## config.mk

```make
export PLATFORM = ihp-sg13g2
export DESIGN_NAME = freelist_ctrl
export DESIGN_NICKNAME = d
export VERILOG_FILES = /design/src/rtl/freelist_ctrl_pkg.sv /design/src/rtl/way_prefix_cnt.sv /design/src/rtl/freelist_ctrl.sv
export SDC_FILE = /design/constraint.sdc
export NUM_CORES = 1
export LEC_CHECK = 0
export ABC_CLOCK_PERIOD_IN_PS = 3700
export BUFFER_PORTS_ARGS = -buffer_cell sg13g2_buf_2
export CORE_MARGIN = 20
export CORE_UTILIZATION = 60
export DETAILED_ROUTE_END_ITERATION = 10
export PLACE_DENSITY_LB_ADDON = 0.15
export SETUP_SLACK_MARGIN = 0.02
export SKIP_CTS_REPAIR_TIMING = 1
export SLEW_MARGIN = 20
export SYNTH_ARGS = -nofsm -noshare
export SYNTH_HDL_FRONTEND = slang
export SYNTH_SLANG_ARGS = --single-unit
export TNS_END_PERCENT = 10
```

## constraint.sdc

```tcl
create_clock -name clock -period 3.7 [get_ports clock]
set_clock_uncertainty 0.2 [all_clocks]
set_input_delay 0.185 -clock clock [delete_from_list [all_inputs] [get_ports clock]]
set_output_delay 0.185 -clock clock [all_outputs]
set_load 0.01 [all_outputs]
```

## src/rtl/freelist_ctrl_pkg.sv

```systemverilog
// Shared rename definitions: machine widths, free-list pointer types and index helper.
package freelist_ctrl_pkg;

  localparam int unsigned WAY          = 3;
  localparam int unsigned PHY_REG_NUM  = 64;
  localparam int unsigned ARCH_REG_NUM = 32;

  localparam int unsigned FL_DEPTH     = PHY_REG_NUM - ARCH_REG_NUM;
  localparam int unsigned FL_IDX_LEN   = $clog2(FL_DEPTH);
  // One extra MSB acts as the wrap bit so full and empty are distinguishable.
  localparam int unsigned FL_PTR_LEN   = FL_IDX_LEN + 1;
  localparam int unsigned WAY_CNT_LEN  = $clog2(WAY + 1);
  localparam int unsigned PHY_IDX_LEN  = $clog2(PHY_REG_NUM);
  localparam int unsigned ARCH_IDX_LEN = $clog2(ARCH_REG_NUM);

  typedef logic [PHY_IDX_LEN-1:0]  phy_reg_idx_t;
  typedef logic [ARCH_IDX_LEN-1:0] arch_reg_idx_t;
  typedef logic [FL_PTR_LEN-1:0]   fl_ptr_t;
  typedef logic [FL_IDX_LEN-1:0]   fl_idx_t;
  typedef logic [WAY_CNT_LEN-1:0]  way_cnt_t;

  // Storage index of a wrap-bit pointer.
  function automatic fl_idx_t fl_idx(input fl_ptr_t ptr);
    return ptr[FL_IDX_LEN-1:0];
  endfunction

endpackage

```

## src/rtl/way_prefix_cnt.sv

```systemverilog
// Per-slot exclusive prefix popcount of a WAY-wide mask, plus the total popcount.
module way_prefix_cnt
  import freelist_ctrl_pkg::*;
(
  input  logic     [WAY-1:0] mask_i,
  output way_cnt_t [WAY-1:0] prefix_o,
  output way_cnt_t           total_o
);

  way_cnt_t acc;

  // Ripple accumulate: slot i sees the count of set bits strictly below it.
  always_comb begin
    acc      = '0;
    prefix_o = '0;
    for (int i = 0; i < WAY; i++) begin
      prefix_o[i] = acc;
      acc         = acc + way_cnt_t'(mask_i[i]);
    end
    total_o = acc;
  end

endmodule

```

## src/rtl/freelist_ctrl.sv

```systemverilog
// Physical-register free list: compacted grants to dispatch, reclaim at retire,
// speculative head restored to the architectural head on squash.
module freelist_ctrl
  import freelist_ctrl_pkg::*;
(
  input  logic                          clock,
  input  logic                          reset_n,
  // Dispatch side
  input  way_cnt_t                      num_to_dispatch,
  input  arch_reg_idx_t [WAY-1:0]       arch_dest_reg,
  output phy_reg_idx_t  [WAY-1:0]       dispatch_free_reg,
  output way_cnt_t                      free_reg_valid,
  // Retire side
  input  way_cnt_t                      retire_num,
  input  logic          [WAY-1:0]       retire_has_dest,
  input  phy_reg_idx_t  [WAY-1:0]       retire_old_reg,
  input  logic                          squash,
  output fl_ptr_t                       free_count
);

  // Pointer state: head is speculative, arch_head tracks committed allocations.
  fl_ptr_t      head_q, head_d;
  fl_ptr_t      arch_head_q, arch_head_d;
  fl_ptr_t      tail_q, tail_d;
  phy_reg_idx_t fl_mem_q [FL_DEPTH];
  phy_reg_idx_t fl_mem_d [FL_DEPTH];

  logic     [WAY-1:0] alloc_mask;
  logic     [WAY-1:0] free_mask;
  way_cnt_t [WAY-1:0] alloc_pre;
  way_cnt_t [WAY-1:0] free_pre;
  way_cnt_t           alloc_total;
  way_cnt_t           free_total;
  way_cnt_t           alloc_eff;
  fl_ptr_t            count;
  fl_ptr_t  [WAY-1:0] rd_ptr;

  // Slot masks for allocation and reclaim.
  always_comb begin
    alloc_mask = '0;
    free_mask  = '0;
    for (int i = 0; i < WAY; i++) begin
      alloc_mask[i] = (way_cnt_t'(i) < num_to_dispatch) && (arch_dest_reg[i] != '0);
      free_mask[i]  = (way_cnt_t'(i) < retire_num) && retire_has_dest[i];
    end
  end

  way_prefix_cnt u_alloc_cnt (
    .mask_i   (alloc_mask),
    .prefix_o (alloc_pre),
    .total_o  (alloc_total)
  );

  way_prefix_cnt u_free_cnt (
    .mask_i   (free_mask),
    .prefix_o (free_pre),
    .total_o  (free_total)
  );

  // Occupancy and valid count depend on registered state only.
  always_comb begin
    count      = tail_q - head_q;
    free_count = count;
    if (count >= fl_ptr_t'(WAY)) begin
      free_reg_valid = way_cnt_t'(WAY);
    end else begin
      free_reg_valid = way_cnt_t'(count);
    end
  end

  // Grants: allocating slots read compacted entries; idle slots show head+i.
  always_comb begin
    rd_ptr            = '0;
    dispatch_free_reg = '0;
    for (int i = 0; i < WAY; i++) begin
      if (alloc_mask[i]) begin
        rd_ptr[i] = head_q + fl_ptr_t'(alloc_pre[i]);
      end else begin
        rd_ptr[i] = head_q + fl_ptr_t'(i);
      end
      dispatch_free_reg[i] = fl_mem_q[fl_idx(rd_ptr[i])];
    end
  end

  // Pointer next state; squash drops this cycle's dispatch and rewinds to the
  // committed head, which already includes same-cycle commits.
  always_comb begin
    alloc_eff   = squash ? '0 : alloc_total;
    arch_head_d = arch_head_q + fl_ptr_t'(free_total);
    tail_d      = tail_q + fl_ptr_t'(free_total);
    if (squash) begin
      head_d = arch_head_d;
    end else begin
      head_d = head_q + fl_ptr_t'(alloc_eff);
    end
  end

  // Reclaimed registers are packed in slot order starting at tail.
  always_comb begin
    fl_mem_d = fl_mem_q;
    for (int i = 0; i < WAY; i++) begin
      if (free_mask[i]) begin
        fl_mem_d[fl_idx(tail_q + fl_ptr_t'(free_pre[i]))] = retire_old_reg[i];
      end
    end
  end

  // Pointer registers; tail starts one full lap ahead of head.
  always_ff @(posedge clock or negedge reset_n) begin
    if (!reset_n) begin
      head_q      <= '0;
      arch_head_q <= '0;
      tail_q      <= fl_ptr_t'(FL_DEPTH);
    end else begin
      head_q      <= head_d;
      arch_head_q <= arch_head_d;
      tail_q      <= tail_d;
    end
  end

  // Free-list storage; initially holds every non-architectural register.
  always_ff @(posedge clock or negedge reset_n) begin
    if (!reset_n) begin
      for (int i = 0; i < FL_DEPTH; i++) begin
        fl_mem_q[i] <= phy_reg_idx_t'(ARCH_REG_NUM + i);
      end
    end else begin
      fl_mem_q <= fl_mem_d;
    end
  end

  // Illegal-input checks; the design does not attempt to recover.
  always_ff @(posedge clock) begin
    if (reset_n) begin
      assert (squash || (alloc_total <= free_reg_valid));
      assert (({1'b0, count} + (FL_PTR_LEN+1)'(free_total)) <= (FL_PTR_LEN+1)'(FL_DEPTH));
      assert (retire_num <= way_cnt_t'(WAY));
    end
  end

endmodule

```

## Word level (Yosys, flattened, before mapping)

Cells that the tools add are included.

| storage, ports and cells | value |
|---|---|
| register bits | 210 |
| memories | 0 |
| memory bits (writable) | 0 |
| input bits | 43 |
| latch bits | 0 |
| word-level logic and storage cells | 109 |
| ROM bits | 0 |

| operators by class | value |
|---|---|
| add/sub/neg operators | 14 |
| equal/unequal tests | 0 |
| shift operators | 0 |
| multiply operators | 0 |
| bitwise logic cells | 6 |
| reductions and logical operators | 12 |
| magnitude comparators | 16 |
| multiplexer cells | 26 |
| div/mod/pow operators | 0 |

Operators by type and width:

| operator | number |
|---|---|
| $bwmux W192 | 3 |
| $mux W192 | 3 |
| $bmux W6 S5 | 3 |
| $demux W6 S5 | 3 |
| $mux W6 | 10 |
| $ge A6 B6 Y1 const B | 6 |
| $not A5 Y6 | 6 |
| $add A6 B2 Y6 | 3 |
| $lt A6 B1 Y1 const B | 3 |
| $reduce_bool A5 Y1 | 3 |
| $add A5 B1 Y5 | 2 |
| $add A5 B2 Y5 | 2 |
| $mux W5 | 2 |
| $logic_and A1 B1 Y1 | 9 |
| $lt A1 B2 Y1 const A | 4 |
| $ge A6 B2 Y1 const B | 1 |
| $sub A6 B6 Y6 | 1 |
| $add A5 B1 Y5 const B | 1 |
| $add A5 B2 Y5 const B | 1 |
| $add A1 B1 Y2 | 2 |
| $add A2 B1 Y2 | 2 |
| $lt A2 B2 Y1 const A | 2 |
| $mux W2 | 2 |

## Logic depth before layout (Yosys ltp)

Gate-level depths: netlist (run 1).

| depth | value |
|---|---|
| depth after elaboration | 12 |
| mapped depth | 15 |
| gate-level depth less buffers | 9 |

## By module

Synthesis (run 1) repeated with hierarchy kept, for this count alone.

| unflattened totals | value |
|---|---|
| cell total of the unflattened synthesis | 2077 |
| area total of the unflattened synthesis | 33570.7 µm² |

By module, submodules not included:

| module | instances | cells each | area each (µm²) | seq. area each (µm²) |
|---|---|---|---|---|
| freelist_ctrl | 1 | 2055 | 33374.8 | 10287.6 |
| way_prefix_cnt | 2 | 11 | 98.0 | 0.0 |

## Worst setup path after synthesis (run 1)

No wires, ideal clock.

| timing | value |
|---|---|
| kind | in2out |
| start point | in arch_dest_reg[7] (netlist name) |
| end point | out dispatch_free_reg[11] (netlist name) |
| stages | 11 |
| setup slack | 1.514 ns |
| arrival | 1.801 ns |
| path buffers | 4 |
| cells stage by stage | nor4_2 and2_1 buf_2 nor2_1 buf_2 xnor2_1 buf_2 buf_2 mux4_1 o21ai_1 mux4_1 |

RTL lines:

| what | line | text |
|---|---|---|
| from (decl) | freelist_ctrl.sv:10 | `input arch_reg_idx_t [WAY-1:0] arch_dest_reg,` |
| to (decl) | freelist_ctrl.sv:11 | `output phy_reg_idx_t [WAY-1:0] dispatch_free_reg,` |

==> impl_metrics.yaml, run 1 <==
worst_setup_path:
  cp_max_fo: 8
  critPathSlowestCell: "dlygate4sd3_1"
  cp_cell_sequence: "dlygate4sd3_1 -> buf_2 -> nand2_1 -> a21oi_1 -> buf_1 -> nor2_1 -> a22oi_1 -> and4_1 -> buf_1 -> buf_1 -> mux4_1 -> nor2_1 -> nor3_1 -> o21ai_1 -> buf_2"
  cp_top_family: "buffers and inverters"
  worst_setup_path_end_kind: "output port"
  ff2ff_setup_slack_ns: 0.62
  crit_path_frequent_cell: "buf_1"
  start_kind: "input port"
  crit_buf_inv: 6
  critPathRequiredTime_ns: 3.31
  path_class: "input port to output port"
  cpPeakStageDelay_ns: 0.34
  cp.arrival_ns: 2.82
global_route:
  grt_start_max_net_pins: 9
  overflow: 0
  grtUsageTotal_pct: 16.8
  antenna_found_initial: 0
  first_global_vias: 16700
  grt_pass1_wl_mm: 137
worst_hold_path:
  hold_class: "input port to flop"
synth:
  synth_xor_area_share_pct: 2.38
  synthCells: 2116
  synth.net_count: 2159
  netlist_area_um2: 31700
  ys_seq_area_share_pct: 32.5
  synthSimpleGateAreaFrac_pct: 16.9
  synthMuxAreaShare_pct: 18.7
  yosys_warnings: 1
  synth.distinct_cells: 36
  ys_ff_latch: 210
  synth_compound_area_share_pct: 17.5
  syn_avg_cell_area_um2: 15.0
  synth_comb_area_leader: "multiplexers"
sta:
  rsz0062_at_grt: "false"
  maxSlewHeadroom_pct: 76.0
  clock.fmax_mhz: 312
  slew_violations: 0
  fin_ws_ns: 0.499
  setup-tns-final_ns: 0
  post-route-period-util_pct: 86.5
  timing_hold_violations_final: 0
  fanout_violations: 0
  setup_violations: 0
  timing.final.crit_period_ns: 3.20
  worst_slew_pin_slew_ns: 0.603
floorplan:
  nWellTaps: 0
  pin_count: 69
  die_area_um2: 72800
  fp-row-count: 60
  fp.dieW_um: 270
  initial_core_util_pct: 60.9
  die_y_um: 270
  core_area_um2: 52000
layout:
  final_cells: 2151
  n_fill_cell: 2642
  stdcell_area_um2: 33300
  final_common_cell: "inv_1"
  syn2layout_area_growth_pct: 4.95
  final_nets: 2194
  final_cell_mix: "inv_1, dfrbpq_1, buf_1"
  antenna_cells: 0
  drive_above_1_share_pct: 5.81
routing:
  firstDrtPassIters: 5
  wl_metal4_mm: 10.0
  highest_layer: "Metal5"
  wl_per_cell_um: 44.8
  drt_drc_violations_left: 0
  wl_metal2_mm: 38.4
  totalWireLength_mm: 96.5
  antenna_left: 0
  dr_wl_metal3_mm: 46.0
  initialDrtViolationCount: 1790
  via_count: 18100
  via_per_inst: 8.39
pwr:
  p_leak_nw: 1360
  vdd_drop_max_mv: 8.80
  p_per_area_nw_per_um2: 456
  finalPower_w: 0.0152
clock_tree:
  clkLatencyLatePin_ns: 0.32
  clk_pin_slew_ns: 0.03
  htreeDepth: 2
  clk_path_buf_depth: 3
  cts_root_buf: "buf_8"
  numCtsBuffers: 32
  tritoncts: "built"
  cts_sinks: 210
status:
  status: "finished, final reports clean"
job:
  max_cap_violations: 0
placed_design:
  dp_hpwl_mm: 77.3
  place.gp.congestion: 0.638
  io_buffers: 68
  dp.cells: 2091
  place_area_um2: 31400
  preCtsSetupSlack_ns: 0.597
state kept, by name, summed over array words and instances, names as in the netlist:
register	flops
tail_q	6
fl_mem_q	192
head_q	6
arch_head_q	6
through the flow:
step	utilization, %	hold slack [ns]
6_report	63.9	0.000564
5_1_grt	63.9	-0.00155
4_1_cts	63.1	-0.137
3_5_place_dp	60.4	0.0817
3_3_place_gp	60.4	0.0805
2_1_floorplan	-	0.0676
area by class of cell:
| cell class | instances | area [µm²] | area share, % |
|---|---|---|---|
| Timing Repair Buffer | 308 | 2640 | 7.95 |
| Inverter | 243 | 1320 | 3.98 |
| Multi-Input combinational cell | 1356 | 17600 | 52.8 |
| Sequential cell | 210 | 10300 | 30.9 |
| Clock buffer | 34 | 1430 | 4.31 |
Yosys cell counts (all sizes together):
cell type	n	area, µm²
buf	307	2510
inv	243	1320
dfrbpq	210	10300
nand2	195	1420
nor2	183	1330
a22oi	170	1840
a221oi	152	2210
mux4	132	5030
o21ai	85	771
nand3	77	699
nor3	68	639
a21oi	49	455
mux2	49	889
xnor2	43	624
and2	34	308
or2	27	245
a21o	21	269
nand2b	20	181
nor4	16	229
xor2	9	131
nand4	8	87.1
or3	6	76.2
nor2b	5	49.0
and3	4	50.8
and4	2	29.0
nand3b	1	12.7
report_power, final:
part           total, W  switching [W]  internal, W
Combinational   0.00770        0.00392      0.00377
Sequential      0.00554        0.00107      0.00447
Clock           0.00193       0.000701      0.00123
Total            0.0152        0.00569      0.00947
tightest hold or removal path: cells and delay by family:
kind                   cells  cell delay [ns]
AO/OA/AOI/OAI              2             0.12
buffers and inverters      2             0.17
worst paths after layout:
path | startpoint | endpoint | cells after the start
hold / removal | retire_old_reg[2] | fl_mem_q[116] | 4
max in group asynchronous | reset_n | arch_head_q[3] | 6
setup / recovery | num_to_dispatch[1] | dispatch_free_reg[13] | 15
hold reg to reg | tail_q[5] | tail_q[5] | 1
setup reg to reg | tail_q[0] | fl_mem_q[108] | 9
min in group asynchronous | reset_n | fl_mem_q[69] | 2
logic make-up after synthesis:
| family | Yosys count |
|---|---|
| AOI/OAI and AO/OA | 477 |
| buffers and inverters | 550 |
| xor gates and xnor gates | 52 |
| DFF | 210 |
| and+or+nand+nor | 646 |
| muxes | 181 |
per-layer routing:
metal	global-route usage [%]	vias to the layer above
Metal1	-	7876
Metal2	36.8	8594
Metal3	29.2	1457
Metal4	1.38	126
Metal5	0.708	-
No activity file was read; power rests on OpenSTA's default activity.
==> inputs of run 2 (changes only) <==
--- a/config.mk
+++ b/config.mk
@@ -11,6 +11,7 @@
 export CORE_UTILIZATION = 60
 export DETAILED_ROUTE_END_ITERATION = 10
 export PLACE_DENSITY_LB_ADDON = 0.15
+export REMOVE_ABC_BUFFERS = 1
 export SETUP_SLACK_MARGIN = 0.02
 export SKIP_CTS_REPAIR_TIMING = 1
 export SLEW_MARGIN = 20
==> run 2 against run 1 <==
Against the previous run:
- flip-flop and latch count stayed put
- largest cell class unchanged
- hold slack gained 0.011 ns
- highest routed layer unchanged
- critical path type unchanged
- sequential power shrank 3%
==> impl_metrics.yaml, run 2 (same netlist as run 1, synthesis figures left out) <==
pwr:
  p_per_area_nw_per_um2: 457
  finalPower_w: 0.0152
  p_leak_nw: 1360
  vdd_drop_max_mv: 8.39
job:
  max_cap_violations: 0
floorplan:
  fp.dieW_um: 270
  die_y_um: 270
  pin_count: 69
  nWellTaps: 0
  initial_core_util_pct: 60.9
  core_area_um2: 52000
  fp-row-count: 60
  die_area_um2: 72800
worst_setup_path:
  cp_max_fo: 8
  worst_setup_path_end_kind: "output port"
  path_class: "input port to output port"
  start_kind: "input port"
  ff2ff_setup_slack_ns: 0.48
  critPathRequiredTime_ns: 3.31
  cp.arrival_ns: 2.87
routing:
  drt_drc_violations_left: 0
  wl_per_cell_um: 44.2
  firstDrtPassIters: 6
  via_count: 17700
  via_per_inst: 8.21
  totalWireLength_mm: 95.1
  initialDrtViolationCount: 1680
  antenna_left: 0
layout:
  antenna_cells: 0
  syn2layout_area_growth_pct: 4.88
  drive_above_1_share_pct: 5.75
  final_common_cell: "inv_1"
  largest-register: "fl_mem_q"
  final_cells: 2155
  final_cell_mix: "inv_1, buf_1, dfrbpq_1"
  final_nets: 2198
  fin_util_pct: 63.9
  largest_reg_flops: 192
  stdcell_area_um2: 33200
clock_tree:
  clkLatencyLatePin_ns: 0.32
  cts_sinks: 210
  tritoncts: "built"
  numCtsBuffers: 32
  clk_pin_slew_ns: 0.03
  htreeDepth: 2
  clk_path_buf_depth: 3
  cts_root_buf: "buf_8"
global_route:
  grt_start_max_net_pins: 9
  grtUsageTotal_pct: 16.7
  antenna_found_initial: 0
  grt_pass1_wl_mm: 137
  first_global_vias: 16900
  overflow: 0
status:
  status: "finished, final reports clean"
sta:
  slew_violations: 0
  maxSlewHeadroom_pct: 70.9
  post-route-period-util_pct: 88.0
  fanout_violations: 0
  rsz0062_at_grt: "false"
  worst_slew_pin_slew_ns: 0.730
  setup-tns-final_ns: 0
  setup_violations: 0
  clock.fmax_mhz: 307
  timing.final.crit_period_ns: 3.26
  timing_hold_violations_final: 0
placed_design:
  place_area_um2: 31500
  io_buffers: 68
  dp.cells: 2099
  dp_hpwl_mm: 76.3
  place.gp.congestion: 0.632
worst_hold_path:
  hold_class: "input port to flop"
==> run 2: power breakdown <==
part	internal, W	total [W]	switching [W]
sequential	0.00447	0.00539	0.000925
combinational	0.00378	0.00786	0.00408
clock	0.00123	0.00192	0.000692
total	0.00948	0.0152	0.00570
==> run 2: metal layers <==
| layer | track usage, % | up-vias | wire, µm |
|---|---|---|---|
| Metal4 | 3.31 | 118 | 12000 |
| Metal3 | 27.8 | 1398 | 43700 |
| Metal2 | 36.6 | 8285 | 38100 |
| Metal5 | 0.349 | - | 1380 |
| Metal1 | - | 7884 | - |
==> run 2: final timing paths <==
kind / start / end / cells past startpoint
max: arch_dest_reg[3] / dispatch_free_reg[17] / 13
min in group asynchronous: reset_n / fl_mem_q[184] / 2
min: retire_old_reg[4] / fl_mem_q[112] / 3
min reg2reg: tail_q[5] / tail_q[5] / 1
max in group asynchronous: reset_n / fl_mem_q[28] / 6
max reg2reg: tail_q[0] / fl_mem_q[53] / 13
==> run 2: cell type report <==
cell class,count,area [µm²]
inverters,243,1320
fillers,2656,18800
multi-input cells,1356,17600
repair buffers,312,2620
clock buffers,34,1430
flip-flops and latches,210,10300
==> run 2: stage by stage <==
| stage | setup WS [ns] | hold slack [ns] |
|---|---|---|
| after global routing | 0.260 | 0.0133 |
| after floorplan | -1.32 | 0.0651 |
| after CTS | 0.458 | -0.146 |
| after global placement | 0.614 | 0.0807 |
| after detailed placement | 0.466 | 0.0838 |
| final | 0.443 | 0.0117 |
==> run 2: worst max-delay path, cell delays in order <==
cell and delay (ns):
buf_2 0.06, nor4_2 0.22, and2_1 0.20, buf_1 0.17, xnor2_1 0.24, a21oi_1 0.20
nor2_1 0.37, buf_1 0.34, mux4_1 0.31, mux2_1 0.14, and2_1 0.11, nor4_2 0.18
buf_2 0.14
==> inputs of run 3 (changes only) <==
--- a/config.mk
+++ b/config.mk
@@ -10,8 +10,7 @@
 export CORE_MARGIN = 20
 export CORE_UTILIZATION = 60
 export DETAILED_ROUTE_END_ITERATION = 10
-export PLACE_DENSITY_LB_ADDON = 0.15
-export REMOVE_ABC_BUFFERS = 1
+export PLACE_DENSITY = 0.89
 export SETUP_SLACK_MARGIN = 0.02
 export SKIP_CTS_REPAIR_TIMING = 1
 export SLEW_MARGIN = 20
==> run 3 against run 2 <==
Against the previous run:
- the flow now finishes with violations (negative hold slack)
- clock-buffer cell count stayed put
- sequential share of layout area is 0.12 points higher
- flip-flop and latch count stayed put
- critical path depth stayed put
- fmax is 0.36% lower
- power hardly changed
- critical path type unchanged
- largest cell class unchanged
==> impl_metrics.yaml, run 3 (same netlist as run 1, synthesis figures left out) <==
sta:
  slew_violations: 0
  setup-tns-final_ns: 0
  timing.final.crit_period_ns: 3.27
  fanout_violations: 0
  clock.fmax_mhz: 306
  worst_slew_pin_slew_ns: 0.599
  timing_hold_violations_final: 1
  setup_violations: 0
  post-route-period-util_pct: 88.3
  hold_ws_ns: -0.00979
  maxSlewHeadroom_pct: 76.1
  rsz0062_at_grt: "false"
job:
  max_cap_violations: 0
clock_tree:
  cts_sinks: 210
  clk_pin_slew_ns: 0.03
  numCtsBuffers: 32
  clk_path_buf_depth: 3
  tritoncts: "built"
  cts_root_buf: "buf_8"
  htreeDepth: 2
  clkLatencyLatePin_ns: 0.31
worst_setup_path:
  critPathRequiredTime_ns: 3.31
  cp_cell_sequence: "buf_2 -> nor4_2 -> and2_1 -> buf_1 -> a22oi_1 -> o21ai_1 -> xnor2_1 -> buf_1 -> mux4_1 -> a22oi_1 -> a21oi_1 -> or3_1 -> buf_2"
  cp_max_fo: 8
  path_class: "input port to output port"
  cp.arrival_ns: 2.88
  cpPeakStageDelay_ns: 0.49
  start_kind: "input port"
  critPathSlowestCell: "xnor2_1"
  worst_setup_path_end_kind: "output port"
  crit_buf_inv: 4
  cp_top_family: "buffers and inverters"
  ff2ff_setup_slack_ns: 0.65
routing:
  firstDrtPassIters: 5
  initialDrtViolationCount: 2374
  drt_drc_violations_left: 0
  totalWireLength_mm: 97.2
  wl_metal4_mm: 17.5
  via_per_inst: 8.95
  via_count: 19200
  dr_wl_metal3_mm: 41.4
  antenna_left: 0
  wl_metal2_mm: 34.9
  wl_per_cell_um: 45.3
floorplan:
  fp-row-count: 60
  die_y_um: 270
  core_area_um2: 52000
  fp.dieW_um: 270
  initial_core_util_pct: 60.9
  nWellTaps: 0
  pin_count: 69
  die_area_um2: 72800
global_route:
  grt_pass1_wl_mm: 139
  overflow: 0
  first_global_vias: 17300
  antenna_found_initial: 0
  grtUsageTotal_pct: 16.9
  grt_start_max_net_pins: 9
layout:
  final_common_cell: "inv_1"
  drive_above_1_share_pct: 5.50
  final_cell_mix: "inv_1, buf_1, dfrbpq_1"
  largest_reg_flops: 192
  syn2layout_area_growth_pct: 4.47
  final_nets: 2188
  largest-register: "fl_mem_q"
  antenna_cells: 0
pwr:
  finalPower_w: 0.0152
  vdd_drop_max_mv: 7.23
  p_leak_nw: 1410
  p_per_area_nw_per_um2: 458
worst_hold_path:
  hold_class: "input port to flop"
status:
  status: "finished with violations"
  violations: "negative hold slack"
placed_design:
  dp_hpwl_mm: 76.4
  io_buffers: 68
  place.gp.congestion: 0.708
[run 3: where the power goes]
part           total (W)  internal [W]  switching, W
Combinational    0.00774       0.00374       0.00400
Sequential       0.00551       0.00447       0.00104
Clock            0.00193       0.00123      0.000699
[run 3: layout make-up]
type                    count  area, µm²
flip-flops and latches    210      10300
inverters                 243       1320
clock buffers              34       1430
fillers                  2454      18900
multi-input cells        1356      17600
repair buffers            302       2490
[run 3: worst register-to-register path, delay by kind of cell, from the launching register on]
kind,cells,stage delay [ns]
and+or+nand+nor,4,0.91
AOI/OAI and AO/OA,2,0.58
buffers and inverters,2,0.59
DFF,1,0.26
xor gates and xnor gates,1,0.39
[run 3: metal layers]
layer	vias up	GRT usage, %	share of wire (%)
Metal1	7896	-	-
Metal2	8809	36.9	36
Metal3	2234	26.2	43
Metal4	269	4.58	18
Metal5	-	1.26	3.5
[run 3: worst paths after layout]
path / from / to / cells after the start
setup / recovery: arch_dest_reg[3] / dispatch_free_reg[14] / 13
hold / removal: retire_old_reg[4] / fl_mem_q[136] / 3
setup reg to reg: tail_q[0] / fl_mem_q[117] / 9
hold reg to reg: tail_q[5] / tail_q[5] / 1
max in group asynchronous: reset_n / fl_mem_q[132] / 5
min in group asynchronous: reset_n / fl_mem_q[169] / 2
[run 3: metrics by stage]
step	setup WS [ns]	cell area [µm²]	instances	hold WS (ns)	util, %
2_1_floorplan	1.51	31700	2116	0.0676	-
5_1_grt	0.356	33100	2145	0.00275	63.6
4_1_cts	0.556	32800	2126	-0.167	63.0
3_3_place_gp	0.738	31400	2092	0.0802	60.3
6_report	0.431	33100	2145	-0.00979	63.6
3_5_place_dp	0.548	31400	2092	0.0808	60.3
